The PDK used here is ASAP7 with modified .lib files: the timing, capacitance and power values were changed, while the .lef, .gds and wire RC files are unchanged. All results below are for the modified .lib, and differ from what the original PDK gives.

<file path="config.mk">
export PLATFORM = asap7
export DESIGN_NAME = serial_adder_ctrl
export DESIGN_NICKNAME = d
export VERILOG_FILES = /design/src/rtl/serial_adder_ctrl.sv
export SDC_FILE = /design/constraint.sdc
export NUM_CORES = 1
export LEC_CHECK = 0
export BC_NLDM_LIB_FILES = /design/modified/asap7sc7p5t_AO_RVT_FF_nldm_211120.lib /design/modified/asap7sc7p5t_INVBUF_RVT_FF_nldm_220122.lib /design/modified/asap7sc7p5t_OA_RVT_FF_nldm_211120.lib /design/modified/asap7sc7p5t_SIMPLE_RVT_FF_nldm_211120.lib /design/modified/asap7sc7p5t_SEQ_RVT_FF_nldm_220123.lib
export BUFFER_PORTS_ARGS = -buffer_cell BUFx4_ASAP7_75t_R
export CAP_MARGIN = 30
export CORE_UTILIZATION = 37
export CORNER = BC
export DETAILED_ROUTE_END_ITERATION = 10
export SYNTH_ARGS = -nofsm -noshare
export SYNTH_HDL_FRONTEND = slang
export SYNTH_SLANG_ARGS = --single-unit
</file>
<file path="constraint.sdc">
# times in ps, capacitances in fF
create_clock -name clk -period 800 [get_ports clk]
set_input_delay 80 -clock clk [delete_from_list [all_inputs] [get_ports clk]]
set_output_delay 80 -clock clk [all_outputs]
set_load 1 [all_outputs]
</file>
<file path="src/rtl/serial_adder_ctrl.sv">
// Bit-serial adder: one full-adder cell stepped over WIDTH cycles per add.
// Operands are captured on start; the result registers update only when the add completes.

module full_adder (
   input  logic a,
   input  logic b,
   input  logic ci,
   output logic s_c,
   output logic co_c
);
   assign s_c  = a ^ b ^ ci;
   assign co_c = (a & b) | (ci & (a ^ b));
endmodule

module serial_adder_ctrl #(
   parameter int unsigned WIDTH = 8
) (
   input  logic             clk,
   input  logic             reset,
   input  logic             start,
   input  logic [WIDTH-1:0] a_in,
   input  logic [WIDTH-1:0] b_in,
   input  logic             cin_in,
   output logic             busy,
   output logic             done,
   output logic [WIDTH-1:0] sum,
   output logic             cout,
   output logic             ovf
);
   localparam int unsigned       CNT_W    = $clog2(WIDTH);
   localparam logic [CNT_W-1:0]  CNT_LAST = CNT_W'(WIDTH - 1);

   localparam logic [1:0] S_IDLE = 2'd0;
   localparam logic [1:0] S_ADD  = 2'd1;
   localparam logic [1:0] S_DONE = 2'd2;

   logic [1:0]       state;
   logic [1:0]       state_nxt;
   logic [WIDTH-1:0] a_sr;
   logic [WIDTH-1:0] b_sr;
   logic [WIDTH-1:0] s_sr;
   logic             carry;
   logic             c_msb_in;
   logic [CNT_W-1:0] cnt;
   logic             last_c;
   logic             c_msb_in_c;
   logic             fa_s;
   logic             fa_co;

   full_adder fa (
      .a    (a_sr[0]),
      .b    (b_sr[0]),
      .ci   (carry),
      .s_c  (fa_s),
      .co_c (fa_co)
   );

   // Final bit is being computed; the pre-update carry is the carry into the MSB.
   always_comb begin
      last_c     = (state == S_ADD) && (cnt == CNT_LAST);
      c_msb_in_c = last_c ? carry : c_msb_in;
   end

   always_comb begin
      state_nxt = state;
      case (state)
         S_IDLE:  if (start) state_nxt = S_ADD;
         S_ADD:   if (last_c) state_nxt = S_DONE;
         S_DONE:  state_nxt = S_IDLE;
         default: state_nxt = S_IDLE;
      endcase
   end

   always_ff @(posedge clk) begin
      if (reset) begin
         state <= S_IDLE;
         busy  <= 1'b0;
         done  <= 1'b0;
      end else begin
         state <= state_nxt;
         busy  <= (state_nxt == S_ADD);
         done  <= (state_nxt == S_DONE);
      end
   end

   // Shift datapath; visible results load only on the completing edge.
   always_ff @(posedge clk) begin
      if (reset) begin
         a_sr     <= '0;
         b_sr     <= '0;
         s_sr     <= '0;
         carry    <= 1'b0;
         c_msb_in <= 1'b0;
         cnt      <= '0;
         sum      <= '0;
         cout     <= 1'b0;
         ovf      <= 1'b0;
      end else begin
         c_msb_in <= c_msb_in_c;
         if (state == S_IDLE && start) begin
            a_sr  <= a_in;
            b_sr  <= b_in;
            carry <= cin_in;
            cnt   <= '0;
         end else if (state == S_ADD) begin
            a_sr  <= {1'b0, a_sr[WIDTH-1:1]};
            b_sr  <= {1'b0, b_sr[WIDTH-1:1]};
            s_sr  <= {fa_s, s_sr[WIDTH-1:1]};
            carry <= fa_co;
            cnt   <= last_c ? '0 : cnt + CNT_W'(1);
            if (last_c) begin
               sum  <= {fa_s, s_sr[WIDTH-1:1]};
               cout <= fa_co;
               ovf  <= c_msb_in_c ^ fa_co;
            end
         end
      end
   end
endmodule

</file>
<file path="asap7_excerpts/config.mk">
# From asap7/config.mk (excerpt)
# A value set with ?= is a default, which the design's own settings replace.
export DONT_USE_CELLS          = *x1p*_ASAP7* *xp*_ASAP7*
export DONT_USE_CELLS          += SDF* ICG*
export PLACE_DENSITY ?= 0.60
export MIN_ROUTING_LAYER       ?= M2
export MIN_CLK_ROUTING_LAYER   ?= M4
export MAX_ROUTING_LAYER       ?= M7
</file>
<file path="asap7_excerpts/tech.lef">
# From asap7/lef/asap7_tech_1x_201209.lef (excerpt)
LAYER M1
  TYPE ROUTING ;
  DIRECTION VERTICAL ;
  PITCH 0.036 ;
  WIDTH 0.018 ;
END M1
LAYER M2
  TYPE ROUTING ;
  DIRECTION HORIZONTAL ;
  WIDTH 0.018 ;
  PITCH 0.045 0.036 ;
END M2
LAYER M3
  TYPE ROUTING ;
  DIRECTION VERTICAL ;
  PITCH 0.036 ;
  WIDTH 0.018 ;
END M3
LAYER M4
  TYPE ROUTING ;
  DIRECTION HORIZONTAL ;
  PITCH 0.048 ;
  WIDTH 0.024 ;
END M4
LAYER M5
  TYPE ROUTING ;
  DIRECTION VERTICAL ;
  PITCH 0.048 ;
  WIDTH 0.024 ;
END M5
LAYER M6
  TYPE ROUTING ;
  DIRECTION HORIZONTAL ;
  PITCH 0.064 ;
  WIDTH 0.032 ;
END M6
LAYER M7
  TYPE ROUTING ;
  DIRECTION VERTICAL ;
  PITCH 0.064 ;
  WIDTH 0.032 ;
  TYPE ROUTING ;
  DIRECTION VERTICAL ;
END M7
# From asap7/lef/asap7sc7p5t_28_R_1x_220121a.lef (excerpt)
SITE asap7sc7p5t
  CLASS CORE ;
  SIZE 0.054 BY 0.270 ;
END asap7sc7p5t
</file>
<file path="asap7_excerpts/setRC.tcl">
# From asap7/setRC.tcl (excerpt)
# kohm/um and fF/um, for estimates until the routed wires are extracted.
set_layer_rc -layer M2 -resistance 4.62311E-02 -capacitance 1.84542E-01
set_layer_rc -layer M3 -resistance 3.63251E-02 -capacitance 1.53955E-01
set_layer_rc -layer M4 -resistance 2.03083E-02 -capacitance 1.89434E-01
set_layer_rc -layer M5 -resistance 1.93005E-02 -capacitance 1.71593E-01
set_layer_rc -layer M6 -resistance 1.18619E-02 -capacitance 1.76146E-01
set_layer_rc -layer M7 -resistance 1.25311E-02 -capacitance 1.47030E-01
set_wire_rc -signal -resistance 3.23151E-02 -capacitance 1.73323E-01
set_wire_rc -clock -resistance 5.13971E-02 -capacitance 1.44549E-01
</file>
<file path="asap7_excerpts/modified/cells.lib">
/* modified .lib (not the original values) */
/* Excerpt of the modified library that the flow read. Cells: for some kinds of gate, the type with
   the most total area after synthesis (run 1). It also covers part of the worst setup path after
   synthesis (run 1). Delay tables are given for some arcs of that path, cut to the rows and columns
   near its slews and loads. Where several tables fit an arc's edges, the slowest sets its delay;
   tables that set no delay on this path are left out. The other tables are samples, cut to their
   first index points. All files have the units and conditions of the first. Everything else is left
   out. */
/* /design/modified/asap7sc7p5t_AO_RVT_FF_nldm_211120.lib (modified) */
library (asap7sc7p5t_AO_RVT_FF_nldm_211120) {
  delay_model : table_lookup;
  capacitive_load_unit (1,ff);
  leakage_power_unit : "1pW";
  time_unit : "1ps";
  voltage_unit : "1V";
  input_threshold_pct_fall : 50;
  input_threshold_pct_rise : 50;
  nom_voltage : 0.77;
  output_threshold_pct_fall : 50;
  output_threshold_pct_rise : 50;
  slew_lower_threshold_pct_fall : 10;
  slew_lower_threshold_pct_rise : 10;
  slew_upper_threshold_pct_fall : 90;
  slew_upper_threshold_pct_rise : 90;
  lu_table_template (delay_template_7x7_x1) {
    variable_1 : input_net_transition;
    variable_2 : total_output_net_capacitance;
  }
  power_lut_template (power_template_7x7_x1) {
    variable_1 : input_transition_time;
    variable_2 : total_output_net_capacitance;
  }
  cell (AOI211x1_ASAP7_75t_R) {
    area : 0.17496;
    leakage_power () {
      value : 52.3718;
    }
    pin (Y) {
      direction : output;
      function : "(!A1 * !B * !C) + (!A2 * !B * !C)";
      max_capacitance : 46.08;
      timing () {
        related_pin : "A1";
        timing_sense : negative_unate;
        timing_type : combinational;
        cell_rise (delay_template_7x7_x1) {
          index_1 ("5, 10, 20");
          index_2 ("0.72, 1.44");
          values ( \
            "16.0765, 20.6781", \
            "17.8313, 22.454", \
            "20.4208, 25.3815" \
          );
        }
      }
      internal_power () {
        related_pin : "C";
        when : "(!A1 * !A2 * !B)";
        rise_power (power_template_7x7_x1) {
          index_1 ("5, 10");
          index_2 ("0.72, 1.44, 2.88");
          values ( \
            "0.288436, 0.293466, 0.297996", \
            "0.282002, 0.285418, 0.290087" \
          );
        }
      }
    }
    pin (A1) {
      direction : input;
      capacitance : 0.943243;
      rise_capacitance : 0.934313;
      fall_capacitance : 0.943243;
    }
    pin (A2) {
      direction : input;
      capacitance : 1.02691;
      rise_capacitance : 1.01062;
      fall_capacitance : 1.02691;
    }
    pin (B) {
      direction : input;
      capacitance : 1.00433;
      rise_capacitance : 0.987525;
      fall_capacitance : 1.00433;
    }
    pin (C) {
      direction : input;
      capacitance : 1.09147;
      rise_capacitance : 1.09147;
      fall_capacitance : 1.08977;
    }
  }
}
/* /design/modified/asap7sc7p5t_INVBUF_RVT_FF_nldm_220122.lib (modified) */
library (asap7sc7p5t_INVBUF_RVT_FF_nldm_211120) {
  lu_table_template (delay_template_7x7_x1) {
    variable_1 : input_net_transition;
    variable_2 : total_output_net_capacitance;
  }
  cell (BUFx2_ASAP7_75t_R) {
    area : 0.0729;
    leakage_power () {
      value : 53.0569;
    }
    pin (Y) {
      direction : output;
      function : "A";
      max_capacitance : 92.16;
      timing () {
        related_pin : "A";
        timing_sense : positive_unate;
        timing_type : combinational;
        cell_rise (delay_template_7x7_x1) {
          index_1 ("5, 10");
          index_2 ("1.44, 2.88");
          values ( \
            "13.7313, 16.206", \
            "15.3813, 17.8496" \
          );
        }
      }
    }
    pin (A) {
      direction : input;
      capacitance : 0.669369;
      rise_capacitance : 0.669369;
      fall_capacitance : 0.668979;
    }
  }
  cell (INVx1_ASAP7_75t_R) {
    area : 0.04374;
    leakage_power () {
      value : 34.8993;
    }
    pin (Y) {
      direction : output;
      function : "!A";
      max_capacitance : 46.08;
      timing () {
        related_pin : "A";
        timing_sense : negative_unate;
        timing_type : combinational;
        cell_fall (delay_template_7x7_x1) {
          index_1 ("40, 80");
          index_2 ("1.44, 2.88");
          values ( \
            "12.8865, 18.5074", \
            "16.3597, 23.7808" \
          );
        }
      }
    }
    pin (A) {
      direction : input;
      capacitance : 0.731576;
      rise_capacitance : 0.731535;
      fall_capacitance : 0.731576;
    }
  }
}
/* /design/modified/asap7sc7p5t_OA_RVT_FF_nldm_211120.lib (modified) */
library (asap7sc7p5t_OA_RVT_FF_nldm_211120) {
  lu_table_template (delay_template_7x7_x1) {
    variable_1 : input_net_transition;
    variable_2 : total_output_net_capacitance;
  }
  power_lut_template (power_template_7x7_x1) {
    variable_1 : input_transition_time;
    variable_2 : total_output_net_capacitance;
  }
  cell (OA211x2_ASAP7_75t_R) {
    area : 0.11664;
    leakage_power () {
      value : 68.1194;
    }
    pin (Y) {
      direction : output;
      function : "(A1 * B * C) + (A2 * B * C)";
      max_capacitance : 92.16;
      timing () {
        related_pin : "B";
        timing_sense : positive_unate;
        timing_type : combinational;
        when : "(A1 * A2 * C)";
        cell_fall (delay_template_7x7_x1) {
          index_1 ("10, 20");
          index_2 ("1.44, 2.88");
          values ( \
            "42.0895, 46.5467", \
            "46.9374, 51.4009" \
          );
        }
      }
      internal_power () {
        related_pin : "C";
        when : "(!A1 * A2 * B)";
        rise_power (power_template_7x7_x1) {
          index_1 ("5, 10, 20");
          index_2 ("1.44, 2.88");
          values ( \
            "0.266058, 0.273013", \
            "0.263591, 0.270311", \
            "0.260528, 0.266206" \
          );
        }
      }
    }
    pin (A1) {
      direction : input;
      capacitance : 0.622341;
      rise_capacitance : 0.617135;
      fall_capacitance : 0.622341;
    }
    pin (A2) {
      direction : input;
      capacitance : 0.655982;
      rise_capacitance : 0.655577;
      fall_capacitance : 0.655982;
    }
    pin (B) {
      direction : input;
      capacitance : 0.50257;
      rise_capacitance : 0.50257;
      fall_capacitance : 0.494835;
    }
    pin (C) {
      direction : input;
      capacitance : 0.51435;
      rise_capacitance : 0.51435;
      fall_capacitance : 0.505013;
    }
  }
}
/* /design/modified/asap7sc7p5t_SIMPLE_RVT_FF_nldm_211120.lib (modified) */
library (asap7sc7p5t_SIMPLE_RVT_FF_nldm_250407) {
  lu_table_template (delay_template_7x7) {
    variable_1 : input_net_transition;
    variable_2 : total_output_net_capacitance;
  }
  cell (AND3x1_ASAP7_75t_R) {
    area : 0.08748;
    cell_leakage_power : 55.4548;
    leakage_power () {
      value : 55.4548;
    }
    pin (Y) {
      direction : output;
      function : "(A * B * C)";
      max_capacitance : 46.08;
      timing () {
        related_pin : "A";
        timing_sense : positive_unate;
        timing_type : combinational;
        cell_rise (delay_template_7x7) {
          index_1 ("5, 10, 20");
          index_2 ("0.72, 1.44");
          values ( \
            "19.4016, 22.5549", \
            "20.9484, 24.0841", \
            "24.0144, 27.1666" \
          );
        }
      }
    }
    pin (A) {
      direction : input;
      capacitance : 0.744787;
      rise_capacitance : 0.743761;
      fall_capacitance : 0.744787;
    }
    pin (B) {
      direction : input;
      capacitance : 0.69819;
      rise_capacitance : 0.69819;
      fall_capacitance : 0.685455;
    }
    pin (C) {
      direction : input;
      capacitance : 0.735775;
      rise_capacitance : 0.735775;
      fall_capacitance : 0.722165;
    }
  }
  cell (FAx1_ASAP7_75t_R) {
    area : 0.20412;
    cell_leakage_power : 116.344;
    leakage_power () {
      value : 116.344;
    }
    pin (CON) {
      direction : output;
      function : "(!A * !B) + (!A * !CI) + (!B * !CI)";
      max_capacitance : 46.08;
      timing () {
        related_pin : "A";
        timing_sense : negative_unate;
        timing_type : combinational;
        when : "(B * !CI)";
        cell_rise (delay_template_7x7) {
          index_1 ("10, 20");
          index_2 ("1.44, 2.88");
          values ( \
            "34.3555, 47.7785", \
            "38.7897, 52.2465" \
          );
        }
      }
    }
    pin (SN) {
      direction : output;
      function : "(A * B * !CI) + (A * !B * CI) + (!A * B * CI) + (!A * !B * !CI)";
      max_capacitance : 46.08;
    }
    pin (A) {
      direction : input;
      capacitance : 1.94112;
      rise_capacitance : 1.94112;
      fall_capacitance : 1.93933;
    }
    pin (B) {
      direction : input;
      capacitance : 2.12988;
      rise_capacitance : 2.12677;
      fall_capacitance : 2.12988;
    }
    pin (CI) {
      direction : input;
      capacitance : 1.56873;
      rise_capacitance : 1.56659;
      fall_capacitance : 1.56873;
    }
  }
  cell (NAND2x1_ASAP7_75t_R) {
    area : 0.08748;
    cell_leakage_power : 77.4042;
    leakage_power () {
      value : 77.4042;
    }
    pin (Y) {
      direction : output;
      function : "(!A) + (!B)";
      max_capacitance : 46.08;
      timing () {
        related_pin : "A";
        timing_sense : negative_unate;
        timing_type : combinational;
        cell_rise (delay_template_7x7) {
          index_1 ("5, 10, 20");
          index_2 ("0.72, 1.44, 2.88");
          values ( \
            "9.84877, 12.3916, 17.3346", \
            "11.9304, 14.4884, 19.465", \
            "15.6138, 18.6574, 23.8303" \
          );
        }
      }
    }
    pin (A) {
      direction : input;
      capacitance : 0.981872;
      rise_capacitance : 0.981872;
      fall_capacitance : 0.951232;
    }
    pin (B) {
      direction : input;
      capacitance : 0.9833;
      rise_capacitance : 0.981835;
      fall_capacitance : 0.9833;
    }
  }
  cell (NOR2x1_ASAP7_75t_R) {
    area : 0.08748;
    cell_leakage_power : 31.6523;
    leakage_power () {
      value : 31.6523;
    }
    pin (Y) {
      direction : output;
      function : "(!A * !B)";
      max_capacitance : 46.08;
      timing () {
        related_pin : "A";
        timing_sense : negative_unate;
        timing_type : combinational;
        cell_rise (delay_template_7x7) {
          index_1 ("5, 10, 20");
          index_2 ("0.72, 1.44, 2.88");
          values ( \
            "6.6585, 8.51233, 12.1382", \
            "7.85451, 9.76751, 13.4115", \
            "9.39535, 11.6762, 15.7253" \
          );
        }
      }
    }
    pin (A) {
      direction : input;
      capacitance : 0.947813;
      rise_capacitance : 0.915893;
      fall_capacitance : 0.947813;
    }
    pin (B) {
      direction : input;
      capacitance : 0.960645;
      rise_capacitance : 0.960645;
      fall_capacitance : 0.95894;
    }
  }
  cell (OR3x1_ASAP7_75t_R) {
    area : 0.08748;
    pin (Y) {
      direction : output;
      function : "(A) + (B) + (C)";
      max_capacitance : 46.08;
      timing () {
        related_pin : "C";
        timing_sense : positive_unate;
        timing_type : combinational;
        cell_fall (delay_template_7x7) {
          index_1 ("10, 20, 40");
          index_2 ("0.72, 1.44, 2.88");
          values ( \
            "30.3298, 34.1019, 40.3615", \
            "32.8327, 36.5876, 42.8501", \
            "36.5829, 40.4616, 46.9049" \
          );
        }
      }
    }
    pin (A) {
      direction : input;
      capacitance : 0.705991;
      rise_capacitance : 0.705991;
      fall_capacitance : 0.704664;
    }
    pin (B) {
      direction : input;
      capacitance : 0.662242;
      rise_capacitance : 0.649577;
      fall_capacitance : 0.662242;
    }
    pin (C) {
      direction : input;
      capacitance : 0.697969;
      rise_capacitance : 0.683816;
      fall_capacitance : 0.697969;
    }
  }
  cell (OR4x2_ASAP7_75t_R) {
    area : 0.11664;
    cell_leakage_power : 84.7703;
    leakage_power () {
      value : 84.7703;
    }
    pin (Y) {
      direction : output;
      function : "(A) + (B) + (C) + (D)";
      max_capacitance : 92.16;
    }
    pin (A) {
      direction : input;
      capacitance : 0.709509;
      rise_capacitance : 0.709509;
      fall_capacitance : 0.708269;
    }
    pin (B) {
      direction : input;
      capacitance : 0.663088;
      rise_capacitance : 0.650455;
      fall_capacitance : 0.663088;
    }
    pin (C) {
      direction : input;
      capacitance : 0.660618;
      rise_capacitance : 0.647446;
      fall_capacitance : 0.660618;
    }
    pin (D) {
      direction : input;
      capacitance : 0.680092;
      rise_capacitance : 0.665294;
      fall_capacitance : 0.680092;
    }
  }
  cell (XOR2x2_ASAP7_75t_R) {
    area : 0.16038;
    cell_leakage_power : 107.25;
    leakage_power () {
      value : 107.25;
    }
    pin (Y) {
      direction : output;
      function : "(A * !B) + (!A * B)";
      max_capacitance : 92.16;
      timing () {
        related_pin : "B";
        timing_sense : non_unate;
        timing_type : combinational;
        cell_fall (delay_template_7x7) {
          index_1 ("20, 40, 80, 160");
          index_2 ("1.44, 2.88");
          values ( \
            "39.4586, 44.0137", \
            "46.4006, 51.0587", \
            "56.7855, 61.6799", \
            "72.3298, 77.6108" \
          );
        }
      }
    }
    pin (A) {
      direction : input;
      capacitance : 1.01574;
      rise_capacitance : 0.937093;
      fall_capacitance : 1.01574;
    }
    pin (B) {
      direction : input;
      capacitance : 1.10337;
      rise_capacitance : 1.10337;
      fall_capacitance : 1.0967;
    }
  }
}
/* /design/modified/asap7sc7p5t_SEQ_RVT_FF_nldm_220123.lib (modified) */
library (asap7sc7p5t_SEQ_RVT_FF_nldm_220123) {
  lu_table_template (delay_template_7x7) {
    variable_1 : input_net_transition;
    variable_2 : total_output_net_capacitance;
  }
  power_lut_template (passive_power_template_7x1) {
    variable_1 : input_transition_time;
  }
  cell (DFFHQNx1_ASAP7_75t_R) {
    area : 0.2916;
    leakage_power () {
      value : 81.3769;
    }
    pin (QN) {
      direction : output;
      function : "IQN";
      max_capacitance : 46.08;
      timing () {
        related_pin : "CLK";
        timing_sense : non_unate;
        timing_type : rising_edge;
        cell_rise (delay_template_7x7) {
          index_1 ("5, 10");
          index_2 ("0.72, 1.44, 2.88");
          values ( \
            "57.3833, 63.0465, 72.3059", \
            "60.0573, 65.6528, 74.9227" \
          );
        }
      }
    }
    pin (CLK) {
      direction : input;
      capacitance : 0.428048;
      rise_capacitance : 0.424308;
      fall_capacitance : 0.428048;
      internal_power () {
        when : "(!D * !QN)";
        fall_power (passive_power_template_7x1) {
          index_1 ("5, 10, 20");
          values ( \
            "0.547454, 0.543034, 0.539102" \
          );
        }
      }
    }
    pin (D) {
      direction : input;
      capacitance : 0.509507;
      rise_capacitance : 0.509507;
      fall_capacitance : 0.50779;
    }
    ff (IQN,IQNN) {
      clocked_on : "CLK";
      next_state : "!D";
    }
  }
}
</file>
Results with the modified .lib:
Cells and area after synthesis (run 1), for the excerpt's cell types
{"cell_type": "DFFHQNx1", "count": 39, "area_um2": 11.372}
{"cell_type": "OA211x2", "count": 23, "area_um2": 2.683}
{"cell_type": "AOI211x1", "count": 15, "area_um2": 2.624}
{"cell_type": "NAND2x1", "count": 19, "area_um2": 1.662}
{"cell_type": "INVx1", "count": 23, "area_um2": 1.006}
{"cell_type": "BUFx2", "count": 6, "area_um2": 0.437}
{"cell_type": "AND3x1", "count": 4, "area_um2": 0.350}
{"cell_type": "OR4x2", "count": 2, "area_um2": 0.233}
{"cell_type": "FAx1", "count": 1, "area_um2": 0.204}
{"cell_type": "NOR2x1", "count": 2, "area_um2": 0.175}
{"cell_type": "XOR2x2", "count": 1, "area_um2": 0.160}
{"cell_type": "OR3x1", "count": 1, "area_um2": 0.087}
{"cell_type": "other types (14)", "count": 43, "area_um2": 4.491}
{"cell_type": "total", "count": 179, "area_um2": 25.486}

Cell delays on the worst setup path before layout (run 1)
Ideal clock, no wire load.
{"block": "synth_launch", "path_kind": "register to register", "launch_clk_at_ps": 0.0}
{"cell_type": "DFFHQNx1", "pins": "CLK to QN", "edges": "rise to rise", "input_slew_ps": 0.0, "fanout": 3, "load_fF": 2.60, "arc_delay_ps": 67.9}
{"cell_type": "INVx1", "pins": "A to Y", "edges": "rise to fall", "input_slew_ps": 41.2, "fanout": 1, "load_fF": 1.94, "arc_delay_ps": 15.0}
{"cell_type": "FAx1", "pins": "A to CON", "edges": "fall to rise", "input_slew_ps": 18.5, "fanout": 3, "load_fF": 2.36, "arc_delay_ps": 46.7}
{"cell_type": "XOR2x2", "pins": "B to Y", "edges": "rise to fall", "input_slew_ps": 76.4, "fanout": 1, "load_fF": 0.70, "arc_delay_ps": 53.3}
{"cell_type": "OR3x1", "pins": "C to Y", "edges": "fall to fall", "input_slew_ps": 14.5, "fanout": 1, "load_fF": 0.49, "arc_delay_ps": 30.3}
{"cell_type": "OA211x2", "pins": "B to Y", "edges": "fall to fall", "input_slew_ps": 11.3, "fanout": 1, "load_fF": 0.51, "arc_delay_ps": 39.8}
{"block": "synth_path_end", "arrival_ps": 253.0, "required_ps": 780.1, "path_slack_ps": 527.0}

Results with the modified .lib:
==> reports/results.tsv, run 1 <==
stage	metric	value	unit
drt	WL final	380	µm
clock_tree	# Post-CTS Setup Buffers	0	
yosys	Seq cells post-synth	39	
clock_tree	Clk Tree Root Cell	BUFx2	
final_layout	register area	11.4	µm²
final_layout	design area	30.0	µm²
drt	post-route ant nets	0	
sta	fin crit period	321	ps
pwr	power consumption	123	µW
global_routing	busiest grt layer	M2	
pwr	Peak VDD IR	0.000856	V
place	HPWL after DPL	274	µm
place	Area after DPL	29.3	µm²
place	placed cells	258	
sta	clk_skew	3.73	ps
yosys	asr flop ratio synth	0	%
place	post-place setup slack	474	ps
drt	DRC Markers	0	
setup_path	critical path fanouts, max	17	
setup_path	CP max-delay cell	DFFHQNx1	
floorplan	Chip Width	10.3	µm
clock_tree	CTS tree	done	
drt	initial DRC count	18	
drt	Avg Vias per Cell	5.82	
yosys	leading area contributor after synthesis	DFFHQNx1	
yosys	post-synth net total	200	
clock_tree	clock sinks	39	
run_status	status	finished clean	
global_routing	M3 GRT Util	8.76	%
yosys	sequential fraction of the synthesis area	44.6	%
global_routing	GRT overflow	0	
yosys	Top FF cell, synth	DFFHQNx1	
yosys	count leader, synth	DFFHQNx1	
global_routing	GRT Overall Usage	4.79	%
clock_tree	Clock Pin Slew Worst Setup and Hold Paths	24	ps
yosys	Mapped Area	25.5	µm²
setup_path	Worst Path Class, Setup	reg -> reg	
yosys	syn_area_per_cell	0.142	µm²
sta	final setup TNS	0	ps
sta	Tcrit/Tclk final	40.1	%
final_layout	final cell count without fillers	266	
setup_path	Crit. End Element	register	
clock_tree	Resized Gates After CTS	0	
drt	via count	1547	
final_layout	Diodes inserted	0	
sta	Slew @ Worst Pin	184	ps
yosys	top post-synthesis cells by area	DFFHQNx1 (45%), OA211x2 (11%), AOI211x1 (10%)	
sta	Hold Violations, Final	0	
drt	Pre-Repair DR Iteration Count	2	
final_layout	NumNets Final	226	
floorplan	# IOs	32	
final_layout	share of layout cells above drive strength 1	35.9	%
sta	final setup margin	479	ps
sta	Slew HR	42.6	%
floorplan	std cell rows	30	
clock_tree	hold-fix buffers at CTS	0	
clock_tree	H-tree depth	2	
final_layout	Synth-to-Final Area Change	17.6	%
yosys	Yosys top cell area share	44.6	%
setup_path	CP arrival	363	ps
setup_path	startpoint types	register	
yosys	Mapped Cells	179	
yosys	Netlist cell types	26	
sta	final setup fails	0	
run	Max-Cap Viols	0	
final_layout	fillers	356	
setup_path	slowest stage delay, CP	117	ps
global_routing	largest net degree at the start of global routing	34	
floorplan	die footprint	106	µm²
global_routing	vias in the first global route	1576	
sta	f_max	3120	MHz
floorplan	Starting Density	38.1	%
clock_tree	Worst-Skew Late Latency	41	ps
yosys	Syn. warnings	1	
setup_path	worst-path cell chain	OAI21x1 > AO22x1 > AND2x2	
place	Final Wtd Congestion	0.501	
pwr	Power Density	4120	nW/µm²
pwr	leakage power	0.0115	µW
floorplan	die height	10.3	µm
global_routing	M2 GRT Util	10.4	%
sta	Final Slew Violations	0	
global_routing	first-pass GRT wire length	664	µm
min_path	min-delay worst type	reg -> reg	
clock_tree	cts bufs inserted	5	
final_layout	multi-input logic area	11.8	µm²
drt	wire length per cell	1.43	µm
sta	RSZ-0062 raised after global routing	false	
setup_path	critical path required time	842	ps
floorplan	Core ar.	66.9	µm²
clock_tree	CTS max path bufs	2	
global_routing	GR Util M4	2.47	%
yosys	Post-synth top cells	DFFHQNx1 (39), INVx1 (23), OA211x2 (23)	
place	PortBufs	31	
[registers in the layout (all words and copies together), names as in the netlist]
register / flops
s_sr: 7
a_sr: 8
b_sr: 8
cnt: 3
state: 1
done: 1
ovf: 1
sum: 8
carry: 1
cout: 1
[stage by stage]
step	hold WS (ps)	utilization, %
final	64.7	44.8
after CTS	65.2	44.8
after global routing	66.6	44.8
after floorplan	62.8	-
after global placement	64.0	43.8
after detailed placement	64.6	43.8
[metal layers]
layer	vias to the layer above	routed length, µm
M7	-	0
M1	667	-
M4	17	27
M2	807	166
M5	0	14
M6	0	0
M3	56	171
[path summary, 6_finish.rpt]
path,endpoint,slack [ps],start,cells past startpoint
setup / recovery,b_sr[7]$_SDFFE_PP0P_,479,done$_SDFF_PP0_,3
hold / removal,sum[3]$_SDFFE_PP0P_,65,sum[3]$_SDFFE_PP0P_,1
setup reg to reg,b_sr[7]$_SDFFE_PP0P_,479,done$_SDFF_PP0_,3
hold reg to reg,sum[3]$_SDFFE_PP0P_,65,sum[3]$_SDFFE_PP0P_,1
[cell type report]
type | count | area share, %
Multi-Input combinational cell | 103 | 39.5
Sequential cell | 39 | 38.0
Timing Repair Buffer | 31 | 10.6
Tap cell | 60 | 5.84
Inverter | 25 | 3.94
Clock buffer | 8 | 2.24
[kinds of logic after synthesis]
group / share of synthesized area [%]
flops: 44.6
compound gates: 32.4
xor+xnor: 0.629
fa+ha+maj: 0.801
simple gates: 12.5
buf+inv: 8.98
[placed cells by master, fill, tap and decap left out, drive strengths merged, types with 3 or more instances in the layout]
| cell | netlist | final |
|---|---|---|
| NAND2 | 19 | 19 |
| INV | 25 | 25 |
| BUF | 12 | 39 |
| AOI211 | 15 | 15 |
| AND2 | 3 | 3 |
| AOI21 | 9 | 9 |
| AO21 | 15 | 15 |
| OA211 | 23 | 23 |
| AND3 | 5 | 5 |
| DFFHQN | 39 | 39 |
[where the power goes]
| part | switching, µW | total, µW | internal, µW |
|---|---|---|---|
| clock | 21.0 | 37.8 | 16.8 |
| combinational | 11.2 | 24.0 | 12.8 |
| sequential | 3.01 | 61.5 | 58.5 |
[worst max-delay path: cells and delay by family, from the launching register on]
kind	cells	cell delay [ps]
compound gates	2	177
flops	1	117
simple gates	1	20
(Power assumes the default switching activity.)
==> run 2: changes to the inputs <==
==> constraint.sdc (replaced) <==
# times in ps, capacitances in fF
create_clock -name clk -period 280 [get_ports clk]
set_input_delay 28 -clock clk [delete_from_list [all_inputs] [get_ports clk]]
set_output_delay 28 -clock clk [all_outputs]
set_load 1 [all_outputs]
Results with the modified .lib:
==> run 2 against run 1 <==
  * Routed wire length grew 4.7%
  * First-iteration DRC count did not move
  * Largest power group unchanged
  * Worst setup slack got worse by 470 ps
  * Via count grew 0.71%
  * Critical path depth rose by 2
  * Critical path type unchanged
  * Largest cell class unchanged
  * Critical endpoint is now ovf$_SDFFE_PP0P_
  * Total power grew to 2.8 times the previous value
  * Global-route usage grew 0.10 points
==> reports/results.tsv, run 2 (same netlist as run 1, synthesis figures left out) <==
stage	metric	value	unit
global_routing	first-pass GRT wire length	681	µm
sta	Slew @ Worst Pin	77.9	ps
clock_tree	Clock Pin Slew Worst Setup and Hold Paths	27	ps
final_layout	NumNets Final	231	
sta	Hold Violations, Final	0	
sta	Final Slew Violations	0	
clock_tree	CTS tree	done	
drt	DR WL M4	31	µm
drt	wire length per cell	1.47	µm
place	PortBufs	31	
clock_tree	hold-fix buffers at CTS	0	
floorplan	Starting Density	38.1	%
clock_tree	Worst-Skew Late Latency	42	ps
run_status	status	finished clean	
run	Max-Cap Viols	0	
final_layout	multi-input logic area	11.8	µm²
clock_tree	# Post-CTS Setup Buffers	0	
drt	M2 Wirelength	171	µm
setup_path	CP max-delay cell	DFFHQNx1	
clock_tree	H-tree depth	2	
min_path	Hold Crit Start	reset	
final_layout	commonest non-fill, non-tap cell in the layout	DFFHQNx1	
floorplan	Chip Width	10.3	µm
sta	WHS	15.5	ps
sta	Tcrit/Tclk final	95.0	%
sta	fin crit period	266	ps
clock_tree	CTS max path bufs	2	
setup_path	Reg2Reg Launch Point	b_sr[0]$_SDFFE_PP0P_	
setup_path	critical path fanouts, max	3	
sta	RSZ-0062 raised after global routing	false	
pwr	leakage power	0.0118	µW
setup_path	worst r2r dst	ovf$_SDFFE_PP0P_	
setup_path	critical path required time	308	ps
drt	via count	1558	
place	HPWL after DPL	282	µm
sta	Slew HR	75.6	%
setup_path	Crit. End Element	register	
drt	wire length on M3	181	µm
drt	DRC Markers	0	
setup_path	reg-to-reg slack, setup	14	ps
floorplan	die height	10.3	µm
clock_tree	clock sinks	39	
drt	Pre-Repair DR Iteration Count	2	
setup_path	CP arrival	294	ps
place	Final Wtd Congestion	0.491	
floorplan	Core ar.	66.9	µm²
setup_path	startpoint types	register	
min_path	Worst Hold Depth	2	
floorplan	# IOs	32	
final_layout	register area	11.4	µm²
setup_path	Top delay family on crit path	flip-flops	
final_layout	Diodes inserted	0	
min_path	min-delay worst type	in -> reg	
clock_tree	Resized Gates After CTS	0	
clock_tree	Clk Tree Root Cell	BUFx2	
setup_path	FF-to-FF path depth	5	
pwr	Power Density	11500	nW/µm²
drt	WL final	398	µm
global_routing	GRT Overall Usage	4.89	%
floorplan	die footprint	106	µm²
pwr	Peak VDD IR	0.00256	V
floorplan	std cell rows	30	
drt	Avg Vias per Cell	5.75	
final_layout	share of layout cells above drive strength 1	37.4	%
setup_path	Worst Path Class, Setup	reg -> reg	
global_routing	vias in the first global route	1536	
setup_path	CP bufs+invs	1	
final_layout	Synth-to-Final Area Change	19.1	%
drt	post-route ant nets	0	
sta	final setup fails	0	
sta	final setup TNS	0	ps
min_path	Worst Hold End	b_sr[1]$_SDFFE_PP0P_	
global_routing	GRT overflow	0	
setup_path	slowest stage delay, CP	73	ps
final_layout	Top Registers	a_sr x8, b_sr x8, sum x8	
final_layout	most frequent cells in the layout	DFFHQNx1 (39), BUFx4 (31), INVx1 (23), OA211x2 (23), NAND2x1 (19)	
clock_tree	cts bufs inserted	5	
global_routing	largest net degree at the start of global routing	34	
sta	f_max	3760	MHz
final_layout	fillers	345	
setup_path	worst-path cell chain	INVx1 > FAx1 > XOR2x2 > OR3x1 > OA211x2	
sta	clk_skew	4.06	ps
drt	initial DRC count	18	
-- run 2: changes by cell type in the layout (fill, tap and decap cells not counted) --
cell	previous run	this run
BUFx3	0	5
BUFx4f	0	1
BUFx5	2	0
INVx3	0	1
-- run 2: final cells by class --
cell class              count  share of cell area, %
multi-input cells         103                   39.0
clock inverters             1                  0.240
repair buffers             36                   11.9
inverters                  25                   3.89
well taps                  60                   5.76
clock buffers               7                   1.83
flip-flops and latches     39                   37.5
-- run 2: power breakdown --
part | internal [µW] | switching [µW] | leakage (µW)
logic | 38.3 | 34.0 | 0.00810
registers | 167 | 6.97 | 0.00342
clock network | 37.4 | 64.1 | 0.000265
total | 243 | 105 | 0.0118
-- run 2: layer usage --
| metal | vias up | GRT usage, % | share of wire [%] |
|---|---|---|---|
| M1 | 677 | - | - |
| M3 | 47 | 8.99 | 45 |
| M2 | 816 | 10.4 | 43 |
| M6 | 0 | 0 | 0 |
| M7 | - | 0 | 0 |
| M5 | 0 | 1.91 | 3.8 |
| M4 | 18 | 2.73 | 7.8 |
-- run 2: metrics by stage --
step | total power (µW) | area (µm²) | cells | utilization (%) | setup slack [ps]
4_1_cts | 352 | 30.4 | 271 | 45.4 | 12.6
6_report | 348 | 30.4 | 271 | 45.4 | 14.0
2_1_floorplan | 239 | 25.5 | 179 | - | 7.00
5_1_grt | 361 | 30.4 | 271 | 45.4 | 0.684
3_5_place_dp | 253 | 29.7 | 263 | 44.4 | 6.46
3_3_place_gp | 253 | 29.7 | 263 | 44.4 | 7.72
-- run 2: how the worst max path moves through the flow --
stage,slack [ps],endpoint,start,depth (start not counted)
after CTS,13,ovf$_SDFFE_PP0P_,b_sr[0]$_SDFFE_PP0P_,5
after detailed placement,6,ovf$_SDFFE_PP0P_,b_sr[0]$_SDFFE_PP0P_,5
after floorplan,7,ovf$_SDFFE_PP0P_,carry$_SDFFE_PP0P_,5
after global routing,0.7,sum[7]$_SDFFE_PP0P_,b_sr[0]$_SDFFE_PP0P_,4
final,14,ovf$_SDFFE_PP0P_,b_sr[0]$_SDFFE_PP0P_,5
after global placement,8,ovf$_SDFFE_PP0P_,b_sr[0]$_SDFFE_PP0P_,5
==> run 3: changes to the inputs <==
--- a/config.mk
+++ b/config.mk
@@ -8,9 +8,11 @@
 export BC_NLDM_LIB_FILES = /design/modified/asap7sc7p5t_AO_RVT_FF_nldm_211120.lib /design/modified/asap7sc7p5t_INVBUF_RVT_FF_nldm_220122.lib /design/modified/asap7sc7p5t_OA_RVT_FF_nldm_211120.lib /design/modified/asap7sc7p5t_SIMPLE_RVT_FF_nldm_211120.lib /design/modified/asap7sc7p5t_SEQ_RVT_FF_nldm_220123.lib
 export BUFFER_PORTS_ARGS = -buffer_cell BUFx4_ASAP7_75t_R
 export CAP_MARGIN = 30
-export CORE_UTILIZATION = 37
+export CORE_UTILIZATION = 50
 export CORNER = BC
 export DETAILED_ROUTE_END_ITERATION = 10
+export PLACE_DENSITY = 0.76
+export SKIP_CTS_REPAIR_TIMING = 1
 export SYNTH_ARGS = -nofsm -noshare
 export SYNTH_HDL_FRONTEND = slang
 export SYNTH_SLANG_ARGS = --single-unit
Results with the modified .lib:
==> run 3 against run 2 <==
  * Die area fell by 21%
  * Cell count shrank 3.0%
  * Clock skew is 0.29 ps lower
  * Routed wire length grew 0.75%
  * Utilization is 16 points higher
  * Highest routed layer unchanged
==> reports/results.tsv, run 3 (same netlist as run 1, synthesis figures left out) <==
stage	metric	value	unit
run_status	status	finished clean	
final_layout	commonest non-fill, non-tap cell in the layout	DFFHQNx1	
global_routing	first-pass GRT wire length	717	µm
drt	WL final	401	µm
final_layout	fillers	259	
sta	f_max	3830	MHz
pwr	Peak VDD IR	0.00281	V
final_layout	share of layout cells above drive strength 1	37.4	%
final_layout	register area	11.4	µm²
final_layout	Diodes inserted	0	
global_routing	GRT overflow	0	
sta	Slew HR	75.0	%
clock_tree	clock sinks	39	
setup_path	Crit. End Element	register	
pwr	leakage power	0.0119	µW
setup_path	critical path fanouts, max	2	
sta	clk_skew	3.77	ps
sta	RSZ-0062 raised after global routing	false	
drt	DRC Markers	0	
sta	final setup fails	0	
floorplan	# IOs	32	
clock_tree	H-tree depth	2	
place	Final Wtd Congestion	0.512	
global_routing	GRT Overall Usage	6.48	%
run	Max-Cap Viols	0	
final_layout	Synth-to-Final Area Change	18.7	%
place	PortBufs	31	
final_layout	multi-input logic area	11.8	µm²
min_path	min-delay worst type	in -> reg	
pwr	Power Density	11800	nW/µm²
final_layout	Top Registers	a_sr x8, b_sr x8, sum x8	
clock_tree	Clk Tree Root Cell	BUFx2	
clock_tree	Clock Pin Slew Worst Setup and Hold Paths	24	ps
clock_tree	CTS max path bufs	2	
global_routing	largest net degree at the start of global routing	34	
global_routing	vias in the first global route	1637	
clock_tree	Worst-Skew Late Latency	41	ps
clock_tree	CTS tree	done	
setup_path	critical path required time	306	ps
sta	Final Slew Violations	0	
final_layout	most frequent cells in the layout	DFFHQNx1 (39), BUFx4 (31), INVx1 (23), OA211x2 (23), NAND2x1 (19)	
sta	Tcrit/Tclk final	93.3	%
place	HPWL after DPL	298	µm
floorplan	Core ar.	49.7	µm²
pwr	power consumption	357	µW
floorplan	die height	9.14	µm
floorplan	Chip Width	9.14	µm
floorplan	Starting Density	51.3	%
sta	fin crit period	261	ps
drt	via count	1647	
clock_tree	cts bufs inserted	5	
drt	Pre-Repair DR Iteration Count	2	
drt	Avg Vias per Cell	6.26	
floorplan	std cell rows	26	
floorplan	die footprint	83.5	µm²
drt	wire length per cell	1.52	µm
drt	initial DRC count	49	
setup_path	startpoint types	register	
sta	Slew @ Worst Pin	80.0	ps
drt	post-route ant nets	0	
setup_path	CP arrival	287	ps
setup_path	Worst Path Class, Setup	reg -> reg	
sta	final setup TNS	0	ps
final_layout	NumNets Final	232	
sta	Hold Violations, Final	0	
[run 3: cell count changes in the layout (fill, tap and decap cells not counted), sizes merged]
cell  before  now
INV       26   25
BUF       43   44
[run 3: where the power goes]
group / total, µW / internal [µW] / switching (µW)
Combinational: 73.4 / 38.8 / 34.7
Sequential: 174 / 167 / 7.12
Clock: 109 / 50.9 / 58.0
Total: 357 / 257 / 99.8
[run 3: through the flow]
stage	worst slack, ps	util [%]	hold slack, ps	instances	cell area [µm²]
2_1_floorplan	7.00	-	47.6	179	25.5
3_3_place_gp	9.14	59.4	63.5	255	29.5
3_5_place_dp	-0.248	59.4	64.0	255	29.5
4_1_cts	2.50	60.7	14.6	262	30.2
5_1_grt	11.8	60.9	15.9	263	30.3
6_report	18.9	60.9	15.6	263	30.3
[run 3: final cells by class]
type / instances / area share, %
clock buffer: 7 / 2.22
inverter: 25 / 3.90
tap: 52 / 5.01
sequential: 39 / 37.6
multi-input combinational: 103 / 39.1
timing repair buffer: 37 / 12.2
[run 3: path summary, 6_finish.rpt]
check                                   startpoint              endpoint  slack, ps  cells past startpoint
worst min-delay path                         reset  b_sr[0]$_SDFFE_PP0P_         16                      2
worst min register to register   cout$_SDFFE_PP0P_     cout$_SDFFE_PP0P_         64                      1
worst max register to register  carry$_SDFFE_PP0P_      ovf$_SDFFE_PP0P_         19                      5
worst max-delay path            carry$_SDFFE_PP0P_      ovf$_SDFFE_PP0P_         19                      5
[run 3: critical path: stages (launching register included)]
cell and delay, ps:
DFFHQNx1 73, INVx1 14, FAx1 46, XOR2x2 64, OR3x1 19, OA211x2 30
[run 3: routing by layer]
layer	up-vias	track usage [%]	wire, µm	part of all wire (%)
M7	-	0	0	0
M6	0	0	0	0
M5	0	2.95	16	4.0
M4	18	2.49	36	9.0
M3	91	12.3	185	46
M2	860	13.9	163	41
M1	678	-	-	-
